<file path="config.mk">
export PLATFORM = ihp-sg13g2
export DESIGN_NAME = controlador_temporizador
export DESIGN_NICKNAME = d
export VERILOG_FILES = /design/src/rtl/controlador_temporizador.sv
export SDC_FILE = /design/constraint.sdc
export NUM_CORES = 1
export LEC_CHECK = 0
export ABC_CLOCK_PERIOD_IN_PS = 1950
export BUFFER_PORTS_ARGS = -buffer_cell sg13g2_buf_1
export CAP_MARGIN = 10
export CORE_MARGIN = 30
export CORE_UTILIZATION = 57
export CTS_CLUSTER_DIAMETER = 30
export DETAILED_ROUTE_END_ITERATION = 12
export HOLD_SLACK_MARGIN = 0.08
export PLACE_DENSITY = 0.9
export SLEW_MARGIN = 20
export SYNTH_ARGS = -nofsm -noshare
export SYNTH_HDL_FRONTEND = slang
export SYNTH_SLANG_ARGS = --single-unit
</file>
<file path="constraint.sdc">
create_clock -name i_clk -period 1.95 [get_ports i_clk]
set_input_delay 0.195 -clock i_clk [delete_from_list [all_inputs] [get_ports i_clk]]
set_output_delay 0.195 -clock i_clk [all_outputs]
set_load 0.02 [all_outputs]
</file>
<file path="src/rtl/controlador_temporizador.sv">
// controlador_temporizador: master-side controller for the R/G/B cycle timer.
// Loads per-colour cycle counts from the switches, strobes `enter` to start
// the timer, follows the timer's phase-done flags and drives a one-hot RGB LED.
// Optional feature macro: WATCHDOG_EN (per-phase timeout that sets o_error).
//
// Handshake: every input is a 1-cycle pulse sampled on the rising edge of
// i_clk. No back-pressure exists. Every output is a register, so its response
// to a pulse is visible one cycle after the edge that sampled the pulse.
module controlador_temporizador #(
  parameter int W         = 5,
  parameter int ENTER_LEN = 10,
  parameter int REPETIR   = 1,
  parameter int WD_LIM    = 40
) (
  input  logic         i_clk,
  input  logic         i_rst_n,
  input  logic [W-1:0] i_dato,
  input  logic         i_cargar,
  input  logic         i_iniciar,
  input  logic         i_detener,
  input  logic [2:0]   i_flags,
  output logic [W-1:0] o_ciclos_r,
  output logic [W-1:0] o_ciclos_g,
  output logic [W-1:0] o_ciclos_b,
  output logic         o_enter,
  output logic [2:0]   o_led_rgb,
  output logic         o_ocupado,
  output logic         o_error,
  output logic [2:0]   o_estado
);

  typedef enum logic [2:0] {
    CARGA_R  = 3'd0,
    CARGA_G  = 3'd1,
    CARGA_B  = 3'd2,
    LISTO    = 3'd3,
    ARRANQUE = 3'd4,
    FASE_R   = 3'd5,
    FASE_G   = 3'd6,
    FASE_B   = 3'd7
  } estado_t;

  localparam int            EW        = (ENTER_LEN > 1) ? $clog2(ENTER_LEN) : 1;
  localparam logic [EW-1:0] ENTER_FIN = EW'(ENTER_LEN - 1);

  // Reject parameter values that would make the enter strobe or watchdog meaningless.
  if (ENTER_LEN < 1 || WD_LIM < 1) begin : g_param_err
    $error("controlador_temporizador: ENTER_LEN and WD_LIM must be >= 1");
  end

  estado_t       r_estado, w_estado_nxt;
  logic [EW-1:0] r_cnt_enter, w_cnt_enter_nxt;
  logic [W-1:0]  r_ciclos_r, r_ciclos_g, r_ciclos_b;
  logic [W-1:0]  w_ciclos_r_nxt, w_ciclos_g_nxt, w_ciclos_b_nxt;
  logic [W-1:0]  w_dato_clamp;
  logic          r_enter, r_ocupado;
  logic [2:0]    r_led_rgb;
  logic          w_enter_nxt, w_ocupado_nxt;
  logic [2:0]    w_led_nxt;
  logic          w_timeout;

  // A zero count would stall the timer, so it is stored as 1.
  assign w_dato_clamp = (i_dato == '0) ? W'(1) : i_dato;

`ifdef WATCHDOG_EN
  localparam int DW = $clog2(WD_LIM + 1);
  logic [DW-1:0] r_wd;
  logic          r_error;
  logic          w_en_fase;

  assign w_en_fase = (r_estado == FASE_R) || (r_estado == FASE_G) || (r_estado == FASE_B);
  // Fires on the WD_LIM-th cycle spent in the same phase; the FSM gives flags priority.
  assign w_timeout = w_en_fase && (r_wd == DW'(WD_LIM - 1));

  // Per-phase cycle counter, restarted whenever the state changes.
  always_ff @(posedge i_clk) begin
    if (!i_rst_n) begin
      r_wd <= '0;
    end else if (!w_en_fase || (w_estado_nxt != r_estado)) begin
      r_wd <= '0;
    end else begin
      r_wd <= r_wd + 1'b1;
    end
  end

  // Sticky timeout indication, cleared by the next accepted start.
  always_ff @(posedge i_clk) begin
    if (!i_rst_n) begin
      r_error <= 1'b0;
    end else if ((r_estado == LISTO) && i_iniciar) begin
      r_error <= 1'b0;
    end else if (w_timeout && !i_detener && (w_estado_nxt == LISTO)) begin
      r_error <= 1'b1;
    end
  end

  assign o_error = r_error;
`else
  assign w_timeout = 1'b0;
  assign o_error   = 1'b0;
`endif

  // Next-state, next-count and next-output decode.
  always_comb begin
    w_estado_nxt    = r_estado;
    w_cnt_enter_nxt = r_cnt_enter;
    w_ciclos_r_nxt  = r_ciclos_r;
    w_ciclos_g_nxt  = r_ciclos_g;
    w_ciclos_b_nxt  = r_ciclos_b;
    w_enter_nxt     = 1'b0;
    w_ocupado_nxt   = 1'b0;
    w_led_nxt       = 3'b000;

    case (r_estado)
      CARGA_R: if (i_cargar) begin
        w_ciclos_r_nxt = w_dato_clamp;
        w_estado_nxt   = CARGA_G;
      end
      CARGA_G: if (i_cargar) begin
        w_ciclos_g_nxt = w_dato_clamp;
        w_estado_nxt   = CARGA_B;
      end
      CARGA_B: if (i_cargar) begin
        w_ciclos_b_nxt = w_dato_clamp;
        w_estado_nxt   = LISTO;
      end
      LISTO: begin
        // A start request beats a simultaneous reconfigure request.
        if (i_iniciar) begin
          w_estado_nxt    = ARRANQUE;
          w_cnt_enter_nxt = '0;
        end else if (i_cargar) begin
          w_ciclos_r_nxt = w_dato_clamp;
          w_estado_nxt   = CARGA_R;
        end
      end
      ARRANQUE: begin
        // Flags are deliberately not looked at while enter is being held.
        if (i_detener) begin
          w_estado_nxt = LISTO;
        end else if (r_cnt_enter == ENTER_FIN) begin
          w_estado_nxt = FASE_R;
        end else begin
          w_cnt_enter_nxt = r_cnt_enter + 1'b1;
        end
      end
      FASE_R: begin
        if (i_detener)                w_estado_nxt = LISTO;
        else if (i_flags == 3'b001)   w_estado_nxt = FASE_G;
        else if (w_timeout)           w_estado_nxt = LISTO;
      end
      FASE_G: begin
        if (i_detener)                w_estado_nxt = LISTO;
        else if (i_flags == 3'b010)   w_estado_nxt = FASE_B;
        else if (w_timeout)           w_estado_nxt = LISTO;
      end
      FASE_B: begin
        if (i_detener)                w_estado_nxt = LISTO;
        else if (i_flags == 3'b100)   w_estado_nxt = (REPETIR != 0) ? FASE_R : LISTO;
        else if (w_timeout)           w_estado_nxt = LISTO;
      end
      default: w_estado_nxt = CARGA_R;
    endcase

    // Outputs are decoded from the next state so the registers line up with it.
    case (w_estado_nxt)
      ARRANQUE: begin
        w_enter_nxt   = 1'b1;
        w_ocupado_nxt = 1'b1;
      end
      FASE_R: begin
        w_ocupado_nxt = 1'b1;
        w_led_nxt     = 3'b001;
      end
      FASE_G: begin
        w_ocupado_nxt = 1'b1;
        w_led_nxt     = 3'b010;
      end
      FASE_B: begin
        w_ocupado_nxt = 1'b1;
        w_led_nxt     = 3'b100;
      end
      default: begin
        w_ocupado_nxt = 1'b0;
      end
    endcase
  end

  // State, counts and registered outputs.
  always_ff @(posedge i_clk) begin
    if (!i_rst_n) begin
      r_estado    <= CARGA_R;
      r_cnt_enter <= '0;
      r_ciclos_r  <= W'(1);
      r_ciclos_g  <= W'(1);
      r_ciclos_b  <= W'(1);
      r_enter     <= 1'b0;
      r_ocupado   <= 1'b0;
      r_led_rgb   <= 3'b000;
    end else begin
      r_estado    <= w_estado_nxt;
      r_cnt_enter <= w_cnt_enter_nxt;
      r_ciclos_r  <= w_ciclos_r_nxt;
      r_ciclos_g  <= w_ciclos_g_nxt;
      r_ciclos_b  <= w_ciclos_b_nxt;
      r_enter     <= w_enter_nxt;
      r_ocupado   <= w_ocupado_nxt;
      r_led_rgb   <= w_led_nxt;
    end
  end

  assign o_ciclos_r = r_ciclos_r;
  assign o_ciclos_g = r_ciclos_g;
  assign o_ciclos_b = r_ciclos_b;
  assign o_enter    = r_enter;
  assign o_ocupado  = r_ocupado;
  assign o_led_rgb  = r_led_rgb;
  assign o_estado   = r_estado;

endmodule

</file>
<file path="ihp-sg13g2_excerpts/config.mk">
# Excerpt of ihp-sg13g2/config.mk
# The design's config.mk overrides what is set with ?=.
export DONT_USE_CELLS += \
sg13g2_lgcp_1 \
sg13g2_sighold \
sg13g2_slgcp_1 \
sg13g2_dfrbp_2
export IO_PLACER_V ?= Metal2
export IO_PLACER_H ?= Metal3
export MIN_ROUTING_LAYER    ?= Metal2
export MAX_ROUTING_LAYER    ?= Metal5
</file>
<file path="ihp-sg13g2_excerpts/tech.lef">
# Excerpt of ihp-sg13g2/lef/sg13g2_tech.lef
LAYER Metal1
  TYPE ROUTING ;
  DIRECTION HORIZONTAL ;
  PITCH 0.42 ;
  WIDTH 0.16 ;
END Metal1
LAYER Metal2
  TYPE ROUTING ;
  DIRECTION VERTICAL ;
  PITCH 0.48 ;
  WIDTH 0.20 ;
END Metal2
LAYER Metal3
  TYPE ROUTING ;
  DIRECTION HORIZONTAL ;
  PITCH 0.42 ;
  WIDTH 0.20 ;
END Metal3
LAYER Metal4
  TYPE ROUTING ;
  DIRECTION VERTICAL ;
  PITCH 0.48 ;
  WIDTH 0.20 ;
END Metal4
LAYER Metal5
  TYPE ROUTING ;
  DIRECTION HORIZONTAL ;
  PITCH 0.42 ;
  WIDTH 0.20 ;
END Metal5
# Excerpt of ihp-sg13g2/lef/sg13g2_stdcell.lef
SITE CoreSite
  CLASS CORE ;
  SIZE 0.48 BY 3.78 ;
END CoreSite
</file>
<file path="ihp-sg13g2_excerpts/setRC.tcl">
# Excerpt of ihp-sg13g2/setRC.tcl
# Resistance in kohm and capacitance in pF, per um of wire. Final timing uses extracted values instead.
set_layer_rc -layer Metal2 -resistance 2.53519E-03 -capacitance 1.69121E-04
set_layer_rc -layer Metal3 -resistance 1.54329E-03 -capacitance 1.82832E-04
set_layer_rc -layer Metal4 -resistance 6.31424E-04 -capacitance 1.66454E-04
set_layer_rc -layer Metal5 -resistance 6.84051E-04 -capacitance 8.57431E-05
set_wire_rc -signal -resistance 2.07259E-03 -capacitance 1.73072E-04
set_wire_rc -clock -resistance 2.48603E-03 -capacitance 1.44812E-04
</file>
<file path="ihp-sg13g2_excerpts/cells.lib">
/* Parts of the Liberty data used for synthesis and timing (excerpt, values as in the source). It
   holds, for a selection of cell families, the type with the most instances after synthesis of the
   first run. It also covers part of the worst setup path after synthesis of the first run. Delay
   tables are given for some arcs of that path. The other tables are samples, cut to their first
   index points. Other cells, attributes and tables are omitted. */
/* ihp-sg13g2/lib/sg13g2_stdcell_typ_1p20V_25C.lib */
library (sg13g2_stdcell_typ_1p20V_25C) {
  delay_model : table_lookup;
  capacitive_load_unit (1,pf);
  leakage_power_unit : "1pW";
  time_unit : "1ns";
  voltage_unit : "1V";
  input_threshold_pct_fall : 50;
  input_threshold_pct_rise : 50;
  nom_temperature : 25;
  nom_voltage : 1.2;
  output_threshold_pct_fall : 50;
  output_threshold_pct_rise : 50;
  slew_lower_threshold_pct_fall : 20;
  slew_lower_threshold_pct_rise : 20;
  slew_upper_threshold_pct_fall : 80;
  slew_upper_threshold_pct_rise : 80;
  operating_conditions (sg13g2_stdcell_typ_1p20V_25C) {
    process : 1;
    temperature : 25;
    voltage : 1.2;
  }
  power_lut_template (POWER_7x7ds1) {
    variable_1 : input_transition_time;
    variable_2 : total_output_net_capacitance;
  }
  lu_table_template (TIMING_DELAY_7x7ds1) {
    variable_1 : input_net_transition;
    variable_2 : total_output_net_capacitance;
  }
  power_lut_template (passive_POWER_7x1ds1) {
    variable_1 : input_transition_time;
  }
  cell (sg13g2_and2_1) {
    area : 9.072;
    cell_leakage_power : 137.61;
    pin (X) {
      direction : "output";
      function : "(A*B)";
    }
    pin (A) {
      direction : "input";
      capacitance : 0.00254256;
      rise_capacitance : 0.00254437;
      fall_capacitance : 0.00254074;
    }
    pin (B) {
      direction : "input";
      capacitance : 0.00253612;
      rise_capacitance : 0.0025895;
      fall_capacitance : 0.00248274;
    }
  }
  cell (sg13g2_dfrbpq_1) {
    area : 48.9888;
    cell_leakage_power : 510.516;
    pin (Q) {
      direction : "output";
      function : "IQ";
    }
    pin (CLK) {
      direction : "input";
      capacitance : 0.00276968;
      rise_capacitance : 0.00296935;
      fall_capacitance : 0.00253673;
      internal_power () {
        rise_power (passive_POWER_7x1ds1) {
          index_1 ("0.0186, 0.0966, 0.174");
          values ( \
            "0.0110468, 0.0106605, 0.0106869" \
          );
        }
      }
    }
    pin (D) {
      direction : "input";
      capacitance : 0.00141962;
      rise_capacitance : 0.00140953;
      fall_capacitance : 0.00142972;
    }
    pin (RESET_B) {
      direction : "input";
      capacitance : 0.00508666;
      rise_capacitance : 0.00509659;
      fall_capacitance : 0.00507838;
    }
    ff (IQ,IQN) {
      clear : "RESET_B'";
      clocked_on : "CLK";
      next_state : "D";
    }
  }
  cell (sg13g2_mux2_1) {
    area : 18.144;
    cell_leakage_power : 246.339;
    pin (X) {
      direction : "output";
      function : "(!S*A0)+(S*A1)";
      internal_power () {
        related_pin : "S";
        rise_power (POWER_7x7ds1) {
          index_1 ("0.0186, 0.0966");
          index_2 ("0.001, 0.0234");
          values ( \
            "0.00907677, 0.00945737", \
            "0.00898543, 0.00934673" \
          );
        }
      }
    }
    pin (A0) {
      direction : "input";
      capacitance : 0.00278055;
      rise_capacitance : 0.00282301;
      fall_capacitance : 0.00273808;
    }
    pin (A1) {
      direction : "input";
      capacitance : 0.00288461;
      rise_capacitance : 0.0029269;
      fall_capacitance : 0.00284232;
    }
    pin (S) {
      direction : "input";
      capacitance : 0.00505031;
      rise_capacitance : 0.00509659;
      fall_capacitance : 0.00500403;
    }
  }
  cell (sg13g2_nand2_1) {
    area : 7.2576;
    cell_leakage_power : 81.2456;
    pin (Y) {
      direction : "output";
      function : "!(A*B)";
    }
    pin (A) {
      direction : "input";
      capacitance : 0.00288593;
      rise_capacitance : 0.00292764;
      fall_capacitance : 0.00284422;
    }
    pin (B) {
      direction : "input";
      capacitance : 0.00297812;
      rise_capacitance : 0.00309603;
      fall_capacitance : 0.0028602;
    }
  }
  cell (sg13g2_nor2_1) {
    area : 7.2576;
    pin (Y) {
      direction : "output";
      function : "!(A+B)";
      timing () {
        related_pin : "B";
        timing_sense : negative_unate;
        timing_type : combinational;
        cell_fall (TIMING_DELAY_7x7ds1) {
          index_1 ("0.0186, 0.0966, 0.174, 0.3294, 0.6408, 1.263, 2.5074");
          index_2 ("0.001, 0.0234, 0.039, 0.0648, 0.108, 0.18, 0.3");
          values ( \
            "0.0219387, 0.0737406, 0.108211, 0.165142, 0.260506, 0.419373, 0.68405", \
            "0.0431965, 0.119781, 0.157191, 0.215366, 0.310773, 0.469518, 0.734276", \
            "0.0545436, 0.154157, 0.198188, 0.261703, 0.359724, 0.518755, 0.783124", \
            "0.0688692, 0.205559, 0.262306, 0.339533, 0.449556, 0.615191, 0.880689", \
            "0.0873237, 0.280785, 0.358076, 0.459941, 0.597672, 0.790102, 1.0737", \
            "0.10902, 0.384406, 0.495475, 0.63532, 0.822689, 1.06863, 1.40788", \
            "0.131103, 0.515321, 0.67762, 0.882984, 1.14255, 1.48329, 1.92656" \
          );
        }
      }
    }
    pin (A) {
      direction : "input";
      capacitance : 0.00304068;
      rise_capacitance : 0.00301218;
      fall_capacitance : 0.00306918;
    }
    pin (B) {
      direction : "input";
      capacitance : 0.00291906;
      rise_capacitance : 0.00299277;
      fall_capacitance : 0.00284534;
    }
  }
  cell (sg13g2_or2_2) {
    area : 10.8864;
    pin (X) {
      direction : "output";
      function : "(A+B)";
      timing () {
        related_pin : "A";
        timing_sense : positive_unate;
        timing_type : combinational;
        cell_fall (TIMING_DELAY_7x7ds1) {
          index_1 ("0.0186, 0.0966, 0.174, 0.3294, 0.6408, 1.263, 2.5074");
          index_2 ("0.001, 0.0468, 0.078, 0.1296, 0.216, 0.36, 0.6");
          values ( \
            "0.120569, 0.199018, 0.236608, 0.295678, 0.392412, 0.552065, 0.817967", \
            "0.151225, 0.230196, 0.268125, 0.327146, 0.423749, 0.583564, 0.849459", \
            "0.174911, 0.254961, 0.293035, 0.352274, 0.448916, 0.608921, 0.875103", \
            "0.212216, 0.295897, 0.334406, 0.393909, 0.490658, 0.650561, 0.916336", \
            "0.266902, 0.357146, 0.396738, 0.457039, 0.553795, 0.713829, 0.97956", \
            "0.340435, 0.4432, 0.485506, 0.547161, 0.643461, 0.802925, 1.06844", \
            "0.437949, 0.558947, 0.605648, 0.670843, 0.770231, 0.931074, 1.19526" \
          );
        }
      }
    }
    pin (A) {
      direction : "input";
      capacitance : 0.00245609;
      rise_capacitance : 0.00244437;
      fall_capacitance : 0.00246782;
    }
    pin (B) {
      direction : "input";
      capacitance : 0.00228363;
      rise_capacitance : 0.00233603;
      fall_capacitance : 0.00223122;
    }
  }
}
</file>
-- Use of the excerpt's cells after synthesis of the first run
- cells by type (cell type ; number ; total area (um2)):
    dfrbpq_1 ; 26 ; 1273.7
    and2_1 ; 13 ; 117.9
    mux2_1 ; 12 ; 217.7
    nand2_1 ; 12 ; 87.1
    nor2_1 ; 8 ; 58.1
    or2_2 ; 3 ; 32.7
    other types (22) ; 68 ; 682.1
    total ; 142 ; 2469.3

-- Cell delays on the worst setup path before layout of the first run
OpenSTA, ideal clock, no wires.
- path kind: register -> register
- launch clock arrival: 0.0000 ns
- arcs (cell type ; arc ; edges ; input slew (ns) ; fanout ; load (pF) ; arc delay (ns)):
    dfrbpq_1 ; CLK->Q ; rise->rise ; 0.0000 ; 2 ; 0.0287 ; 0.2272
    buf_8 ; A->X ; rise->rise ; 0.1244 ; 10 ; 0.0282 ; 0.1134
    nor2_1 ; B->Y ; rise->fall ; 0.0323 ; 2 ; 0.0053 ; 0.0365
    and4_1 ; B->X ; fall->fall ; 0.0559 ; 2 ; 0.0055 ; 0.0987
    or2_2 ; A->X ; fall->fall ; 0.0317 ; 3 ; 0.0114 ; 0.1435
    nor4_2 ; A->Y ; fall->rise ; 0.0459 ; 4 ; 0.0139 ; 0.1973
    o21ai_1 ; A1->Y ; rise->fall ; 0.1877 ; 1 ; 0.0014 ; 0.0941
- arrival: 0.9107 ns
- data required time: 1.8218 ns
- slack: 0.9111 ns

==> results.json, run 1 <==
{
  "n_tap_cell": 0,
  "drv_fanout": 0,
  "yosys_warnings": 1,
  "hold_viol_final": 0,
  "drc": 0,
  "yosysTopAreaCell": "dfrbpq_1",
  "placementRows": 17,
  "synth.most_common_cell": "dfrbpq_1",
  "layout-drive-gt1-share_pct": 4.85,
  "tightest_slew_ns": 0.354,
  "cts_setup_buffers": 0,
  "syn_avg_cell_area_um2": 17.4,
  "ys.flop_type": "dfrbpq_1",
  "min_path_type": "in2reg",
  "cp-end-kind": "register",
  "ys_types": 28,
  "crit_type": "reg2reg",
  "vdd_drop_max_mv": 2.42,
  "status": "finished clean",
  "grt_pass1_vias": 1129,
  "fmax_mhz": 799,
  "syn_inst": 142,
  "cts_tree": "done",
  "grt_first_pass_wirelength_mm": 7.36,
  "hold_ws_ns": 0.207,
  "hold_buffers": 0,
  "relSlewSlack_pct": 85.9,
  "dr_wl_metal3_mm": 1.92,
  "numPortBuffers": 35,
  "cts_made_buffers": 5,
  "arrival_ns": 1.34,
  "die_x_um": 126,
  "holdPathStages": 3,
  "final_core_util_pct": 69.1,
  "synth_area_leaders": "dfrbpq_1 (52%), mux2_1 (8.8%), and2_1 (4.8%)",
  "drtIter0Drc": 98,
  "ys_seq_elements": 26,
  "synth.cells.most_frequent": "dfrbpq_1 (26), and2_1 (13), mux2_1 (12), nand2_1 (12)",
  "htree_levels": 2,
  "clk_latency_ns": 0.21,
  "setup_ws_ns": 0.698,
  "grt_use_total_pct": 4.31,
  "dieArea_um2": 15800,
  "firstDrtPassIters": 4,
  "drtAntennaViolNets": 0,
  "globalRouteOverflowTotal": 0,
  "n_antenna_cell": 0,
  "synthesis.area_um2": 2470,
  "area_growth_pct": 17.4,
  "report.final.slew_viol_count": 0,
  "antenna_found_initial": 0,
  "core_um2": 4190,
  "fin_crit_ns": 1.25,
  "drt_wl_total_mm": 4.85,
  "wl_metal2_mm": 2.79,
  "powerDensity_nw_per_um2": 344,
  "viasPerCell": 5.44,
  "critPathMaxFanout": 8,
  "skew_ns": 0.00919,
  "start_kind": "register",
  "period_share_pct": 64.2,
  "gp_congestion": 0.524,
  "grt_max_degree": 9,
  "cts.sinks": 26,
  "cts-root-buf": "buf_2",
  "p_total_mw": 0.996,
  "layout.nets": 219,
  "ios": 37,
  "fp.dieH_um": 126,
  "routedWlPerCell_um": 23.5,
  "required_ns": 2.04,
  "leakage_nw": 94.4,
  "clk_pin_slew_ns": 0.07,
  "reg2regPathDepth": 6,
  "preCtsSetupSlack_ns": 0.729,
  "synth_seq_area_share_pct": 51.6,
  "rsz0062_at_grt": "false",
  "netlist.area_leader.share_pct": 51.6,
  "start_util_pct": 58.9,
  "dp_hpwl_mm": 4.08,
  "clock_path_buffers": 2,
  "maxCapViolCount": 0,
  "ctsResizeCount": 0,
  "wl_metal4_um": 142,
  "fin_setup_tns_ns": 0,
  "num_vias": 1121,
  "report.final.setup_viol": 0
}
[final cells by class]
type                    count  area [um^2]
flip-flops and latches     26         1270
inverters                   6         32.7
clock inverters             2         10.9
repair buffers             40          290
clock buffers               5         45.4
fillers                   205         1300
multi-input cells         100         1050
tie cells                  27          196
[layout by cell type (no fill, tap or decap), drive strengths merged]
cell,synthesis,routed
a21o,2,2
a21oi,2,2
a22oi,3,3
and2,13,13
and4,2,2
buf,7,45
dfrbpq,26,26
inv,6,8
mux2,12,12
nand2,12,12
nand2b,7,7
nand3,7,7
nand3b,2,2
nand4,1,1
nor2,8,8
nor2b,5,5
nor3,5,5
nor4,3,3
o21ai,8,8
or2,6,6
or4,2,2
tiehi,1,26
tielo,1,1
[logic make-up after synthesis]
logic type / count (synthesis) / synth area share [%]
AOI/OAI and AO/OA: 15 / 6.24
DFF: 26 / 51.6
other: 2 / 0.588
muxes: 12 / 8.82
buffers and inverters: 14 / 5.29
and+or+nand+nor: 73 / 27.5
[flip-flops by register name (all words and copies together) (netlist names)]
| name | count |
|---|---|
| o_enter | 1 |
| o_led_rgb | 3 |
| o_ocupado | 1 |
| o_ciclos_r | 5 |
| o_ciclos_g | 5 |
| o_estado | 2 |
| r_cnt_enter | 4 |
| o_ciclos_b | 5 |
[power breakdown]
part,switching [mW],internal (mW)
clock,0.106,0.0546
combinational,0.0584,0.0406
sequential,0.00747,0.729
total,0.172,0.824
[final timing paths]
kind	startpoint	endpoint	slack, ns
max reg2reg	o_ocupado	r_cnt_enter[1]	0.70
max	o_ocupado	r_cnt_enter[1]	0.70
min	i_rst_n	r_cnt_enter[0]	0.21
min reg2reg	o_ciclos_r[0]	o_ciclos_r[0]	0.33
[critical path, cell delays in order, from the launching register on]
cell      delay [ns]
dfrbpq_1        0.26
buf_1           0.16
nand2b_1        0.12
o21ai_1         0.08
or2_2           0.16
nor4_2          0.23
o21ai_1         0.11
[stage by stage]
stage | cells | cell area [um^2]
final | 206 | 2900
after CTS | 206 | 2900
after floorplan | 167 | 2650
after detailed placement | 199 | 2840
after global placement | 199 | 2840
after global routing | 206 | 2900
[metal layers]
metal,part of all wire [%],global-route usage [%]
Metal2,57,11.8
Metal5,0,0
Metal3,40,6.01
Metal4,2.9,0.117
Power figures use the tool's default switching activity.
==> run 2: changes to the inputs <==
ABC_CLOCK_PERIOD_IN_PS = 1100   (was 1950)
CORE_UTILIZATION = 48   (was 57)
PLACE_DENSITY = 0.81   (was 0.9)
clock period = 1.1 ns   (was 1.95 ns; I/O delays follow)
==> run 2 against run 1 <==
  * Clock skew decreased by 0.0010 ns
  * Total power rose by 89%
  * Count of clock-buffer cells in the layout did not move
  * Highest routed layer unchanged
==> results.json, run 2 (synthesized netlist as in run 1, its figures left out) <==
{
  "status": "finished clean",
  "layout-drive-gt1-share_pct": 10.6,
  "globalRouteOverflowTotal": 0,
  "dp.cells": 206,
  "period_share_pct": 99.1,
  "max_stage_delay_ns": 0.23,
  "core_um2": 4830,
  "p_total_mw": 1.89,
  "num_vias": 1194,
  "n_antenna_cell": 0,
  "hold_end": "o_ocupado",
  "layout.nets": 229,
  "grt_first_pass_wirelength_mm": 7.82,
  "stdcell_count": 216,
  "firstDrtPassIters": 4,
  "crit_type": "reg2reg",
  "place_area_um2": 2900,
  "stdcell_area_um2": 3060,
  "placementRows": 18,
  "cts_made_buffers": 5,
  "fp.dieH_um": 132,
  "holdPathStages": 3,
  "p_switching_mw": 0.333,
  "rr_startpoint": "o_ocupado",
  "cts_tree": "done",
  "rr_endpoint": "r_cnt_enter[0]",
  "clock_path_buffers": 2,
  "min_path_type": "in2reg",
  "fmax_mhz": 917,
  "drtAntennaViolNets": 0,
  "final_common_cell": "buf_1",
  "grt_use_total_pct": 4.14,
  "report.final.setup_viol": 0,
  "reg2regPathDepth": 7,
  "antenna_found_initial": 0,
  "relSlewSlack_pct": 93.4,
  "vdd_drop_max_mv": 3.02,
  "cp_common_cell": "buf_2",
  "start_kind": "register",
  "critPathMaxFanout": 7,
  "clk_pin_slew_ns": 0.05,
  "cp-end-kind": "register",
  "layout_common_cells": "buf_1 (46), tiehi (26), dfrbpq_1 (23), and2_1 (13), mux2_1 (12)",
  "cp_cell_sequence": "buf_2 > or2_1 > a21o_1 > a22oi_1 > nor4_2 > buf_2 > o21ai_1",
  "drtIter0Drc": 80,
  "grt_pass1_vias": 1158,
  "start_util_pct": 51.1,
  "ios": 37,
  "drc": 0,
  "drv_fanout": 0,
  "routedWlPerCell_um": 24.1,
  "hold_viol_final": 0,
  "grt_max_degree": 9,
  "cts-root-buf": "buf_4",
  "clkPwrFrac_pct": 20.3,
  "clk_latency_ns": 0.20,
  "cts.sinks": 26,
  "drt_wl_total_mm": 5.20,
  "leakage_nw": 125,
  "required_ns": 1.17,
  "p_sw_share_pct": 17.6,
  "cp_top_family": "compound AO/OA/AOI/OAI gates",
  "hold_buffers": 0,
  "viasPerCell": 5.53,
  "skew_ns": 0.00816,
  "combPwrFrac_pct": 9.9,
  "area_growth_pct": 23.8,
  "arrival_ns": 1.16,
  "dieArea_um2": 17400,
  "numPortBuffers": 35,
  "maxCapViolCount": 0,
  "min_from": "i_rst_n",
  "report.final.slew_viol_count": 0,
  "tightest_slew_ns": 0.165,
  "htree_levels": 2,
  "seq_power_share_pct": 69.8,
  "regToRegSetupSlack_ns": 0.009,
  "n_tap_cell": 0,
  "p_int_mw": 1.55,
  "fin_crit_ns": 1.09,
  "rsz0062_at_grt": "true",
  "powerDensity_nw_per_um2": 617,
  "die_x_um": 132,
  "cp.buffers_inverters": 2,
  "gp_congestion": 0.502,
  "cpMaxStageDelayCell": "dfrbpq_2",
  "dp_hpwl_mm": 4.29
}
==> run 2: final cells by class <==
cell class	count	area [um^2]
inverters	6	34.5
tie cells	27	196
clock buffers	5	72.6
fillers	247	1780
clock inverters	2	10.9
repair buffers	50	385
flip-flops and latches	26	1280
multi-input cells	100	1080
==> run 2: routing by layer <==
| layer | wire [um] | part of all wire (%) | GRT usage (%) | vias to the layer above |
|---|---|---|---|---|
| Metal5 | 0 | 0 | 0 | - |
| Metal4 | 182 | 3.5 | 0 | 0 |
| Metal3 | 1970 | 38 | 5.61 | 39 |
| Metal2 | 3050 | 59 | 11.6 | 536 |
| Metal1 | - | - | - | 619 |
==> run 2: worst max-delay path by stage <==
stage,start,endpoint,slack (ns),cells after the start
after floorplan,o_estado[1],r_cnt_enter[0],0.06,6
after global placement,o_ocupado,r_cnt_enter[2],-0.04,6
after detailed placement,o_ocupado,r_cnt_enter[0],-0.08,6
after CTS,o_ocupado,r_cnt_enter[0],0.002,7
after global routing,o_ocupado,r_cnt_enter[0],-0.05,7
final,o_ocupado,r_cnt_enter[0],0.009,7
==> run 2: repair_timing <==
item,in CTS,in global routing
resized for setup,1,10
endpoints found under the setup margin,5,12
setup buffers,1,3
pin swaps,1,10
==> run 2: stage by stage <==
stage | utilization [%] | hold slack (ns) | TNS (ns) | setup slack (ns)
after floorplan | - | 0.231 | 0 | 0.0611
after global placement | 59.9 | 0.303 | -0.123 | -0.0366
after detailed placement | 59.9 | 0.307 | -0.284 | -0.0791
after CTS | 61.9 | 0.176 | 0 | 0.00241
after global routing | 63.3 | 0.160 | -0.226 | -0.0548
final | 63.3 | 0.161 | 0 | 0.00946
==> run 2: worst reg2reg max path: stages (launching register included) <==
cell,delay [ns]
dfrbpq_2,0.23
buf_2,0.09
or2_1,0.10
a21o_1,0.12
a22oi_1,0.14
nor4_2,0.08
buf_2,0.10
o21ai_1,0.09
==> run 2: power groups by stage <==
stage	clock network [mW]	logic [mW]	registers, mW
floorplan	0	0.107	1.35
global placement	0	0.173	1.33
detailed placement	0	0.179	1.33
CTS	0.392	0.180	1.32
global route	0.427	0.205	1.32
finish	0.382	0.187	1.32
==> run 3: changes to the inputs <==
PLACE_DENSITY = 0.8   (was 0.81)
==> run 3 against run 2 <==
  * Design area increased by 0.95%
  * Die area unchanged
  * Hold slack got worse by 0.028 ns
  * Largest cell class unchanged
  * Largest power group unchanged
==> results.json, run 3 (synthesized netlist as in run 1, its figures left out) <==
{
  "status": "finished clean",
  "area_growth_pct": 25.0,
  "drtIter0Drc": 82,
  "routedWlPerCell_um": 23.8,
  "layout_common_cells": "buf_1 (46), tiehi (26), dfrbpq_1 (24), and2_1 (13)",
  "start_util_pct": 51.1,
  "min_path_type": "in2reg",
  "report.final.setup_viol": 0,
  "max_stage_delay_ns": 0.21,
  "grt_first_pass_wirelength_mm": 8.09,
  "maxCapViolCount": 0,
  "dr_wl_metal3_mm": 1.88,
  "grt_use_total_pct": 4.20,
  "cts_made_buffers": 5,
  "seq_area_um2": 1280,
  "skew_ns": 0.00631,
  "fill_cells": 243,
  "crit_type": "reg2reg",
  "placementRows": 18,
  "layout.nets": 232,
  "clock_path_buffers": 2,
  "ios": 37,
  "critPathMaxFanout": 5,
  "firstDrtPassIters": 4,
  "min_from": "i_rst_n",
  "cts_tree": "done",
  "fmax_mhz": 929,
  "cts-root-buf": "buf_4",
  "multiInputGateArea_um2": 1090,
  "required_ns": 1.18,
  "numPortBuffers": 35,
  "fin_crit_ns": 1.08,
  "grt_pass1_vias": 1199,
  "cp_cell_sequence": "buf_1 > nand2b_1 > o21ai_1 > or2_2 > nor4_2 > buf_2 > o21ai_1",
  "rsz0062_at_grt": "true",
  "hold_ws_ns": 0.133,
  "final_core_util_pct": 63.9,
  "drv_fanout": 0,
  "cpMaxStageDelayCell": "dfrbpq_2",
  "period_share_pct": 97.9,
  "powerDensity_nw_per_um2": 610,
  "htree_levels": 2,
  "wl_metal4_um": 178,
  "antenna_found_initial": 0,
  "cp_common_cell": "o21ai_1",
  "layout-drive-gt1-share_pct": 11.9,
  "gp_congestion": 0.510,
  "hold_viol_final": 0,
  "drc": 0,
  "tightest_slew_ns": 0.204,
  "die_x_um": 132,
  "n_tap_cell": 0,
  "clk_pin_slew_ns": 0.05,
  "globalRouteOverflowTotal": 0,
  "vdd_drop_max_mv": 7.95,
  "relSlewSlack_pct": 91.9,
  "report.final.slew_viol_count": 0,
  "grt_max_degree": 9,
  "cp.buffers_inverters": 2,
  "core_um2": 4830,
  "clk_latency_ns": 0.19,
  "cp_top_family": "simple AND/OR/NAND/NOR gates",
  "dieArea_um2": 17400,
  "drtAntennaViolNets": 0,
  "wl_metal2_mm": 3.16,
  "fp.dieH_um": 132,
  "viasPerCell": 5.30,
  "leakage_nw": 125,
  "cts.sinks": 26,
  "final_common_cell": "buf_1",
  "start_kind": "register",
  "rr_startpoint": "o_ocupado",
  "dp_hpwl_mm": 4.35,
  "num_vias": 1160,
  "n_antenna_cell": 0,
  "arrival_ns": 1.16,
  "top_layer": "Metal4",
  "drt_wl_total_mm": 5.22,
  "cp-end-kind": "register",
  "crit_path_start": "o_ocupado"
}
run 3: power by group:
group | internal, mW | total, mW | switching [mW]
Sequential | 1.30 | 1.32 | 0.0144
Clock | 0.174 | 0.377 | 0.203
Combinational | 0.0801 | 0.191 | 0.111
Total | 1.56 | 1.88 | 0.328
run 3: what timing repair did:
action / CTS / global route
setup buffers: 3 / 2
setup endpoints to repair: 8 / 17
gates cloned: 0 / 0
pin swaps: 3 / 5
hold buffers: 0 / 0
resized for setup: 2 / 13
run 3: path summary, 6_finish.rpt:
| kind | slack (ns) | cells after the start | to |
|---|---|---|---|
| worst max-delay path | 0.02 | 7 | r_cnt_enter[3] |
| worst min-delay path | 0.13 | 2 | o_estado[0] |
| worst max register to register | 0.02 | 7 | r_cnt_enter[3] |
| worst min register to register | 0.32 | 2 | o_ciclos_b[0] |
run 3: worst reg2reg max path, stage delays in order, from the launching register on:
cell and delay [ns]:
dfrbpq_2 0.21, buf_1 0.09, nand2b_1 0.09, o21ai_1 0.08, or2_2 0.16, nor4_2 0.14, buf_2 0.13, o21ai_1 0.07
run 3: per-stage QoR:
| step | setup TNS (ns) | power (mW) | cell area [um^2] | std cells | setup WS, ns |
|---|---|---|---|---|---|
| 2_1_floorplan | 0 | 1.45 | 2650 | 167 | 0.0611 |
| 3_3_place_gp | 0 | 1.51 | 2910 | 208 | 0.0193 |
| 3_5_place_dp | -0.241 | 1.51 | 2910 | 208 | -0.0620 |
| 4_1_cts | 0 | 1.89 | 3020 | 218 | 0.00726 |
| 5_1_grt | -0.336 | 1.95 | 3090 | 219 | -0.0563 |
| 6_report | 0 | 1.88 | 3090 | 219 | 0.0234 |
run 3: layer usage:
layer	vias to the layer above	GRT usage, %
Metal1	627	-
Metal4	0	0.156
Metal3	23	5.59
Metal5	-	0
Metal2	510	11.8
run 3: final cells by class:
cell class,count,area share (%)
sequential,26,41.4
multi-input combinational,100,35.2
timing repair buffer,53,13.2
tie,27,6.35
clock buffer,5,2.35
inverter,6,1.12
clock inverter,2,0.353
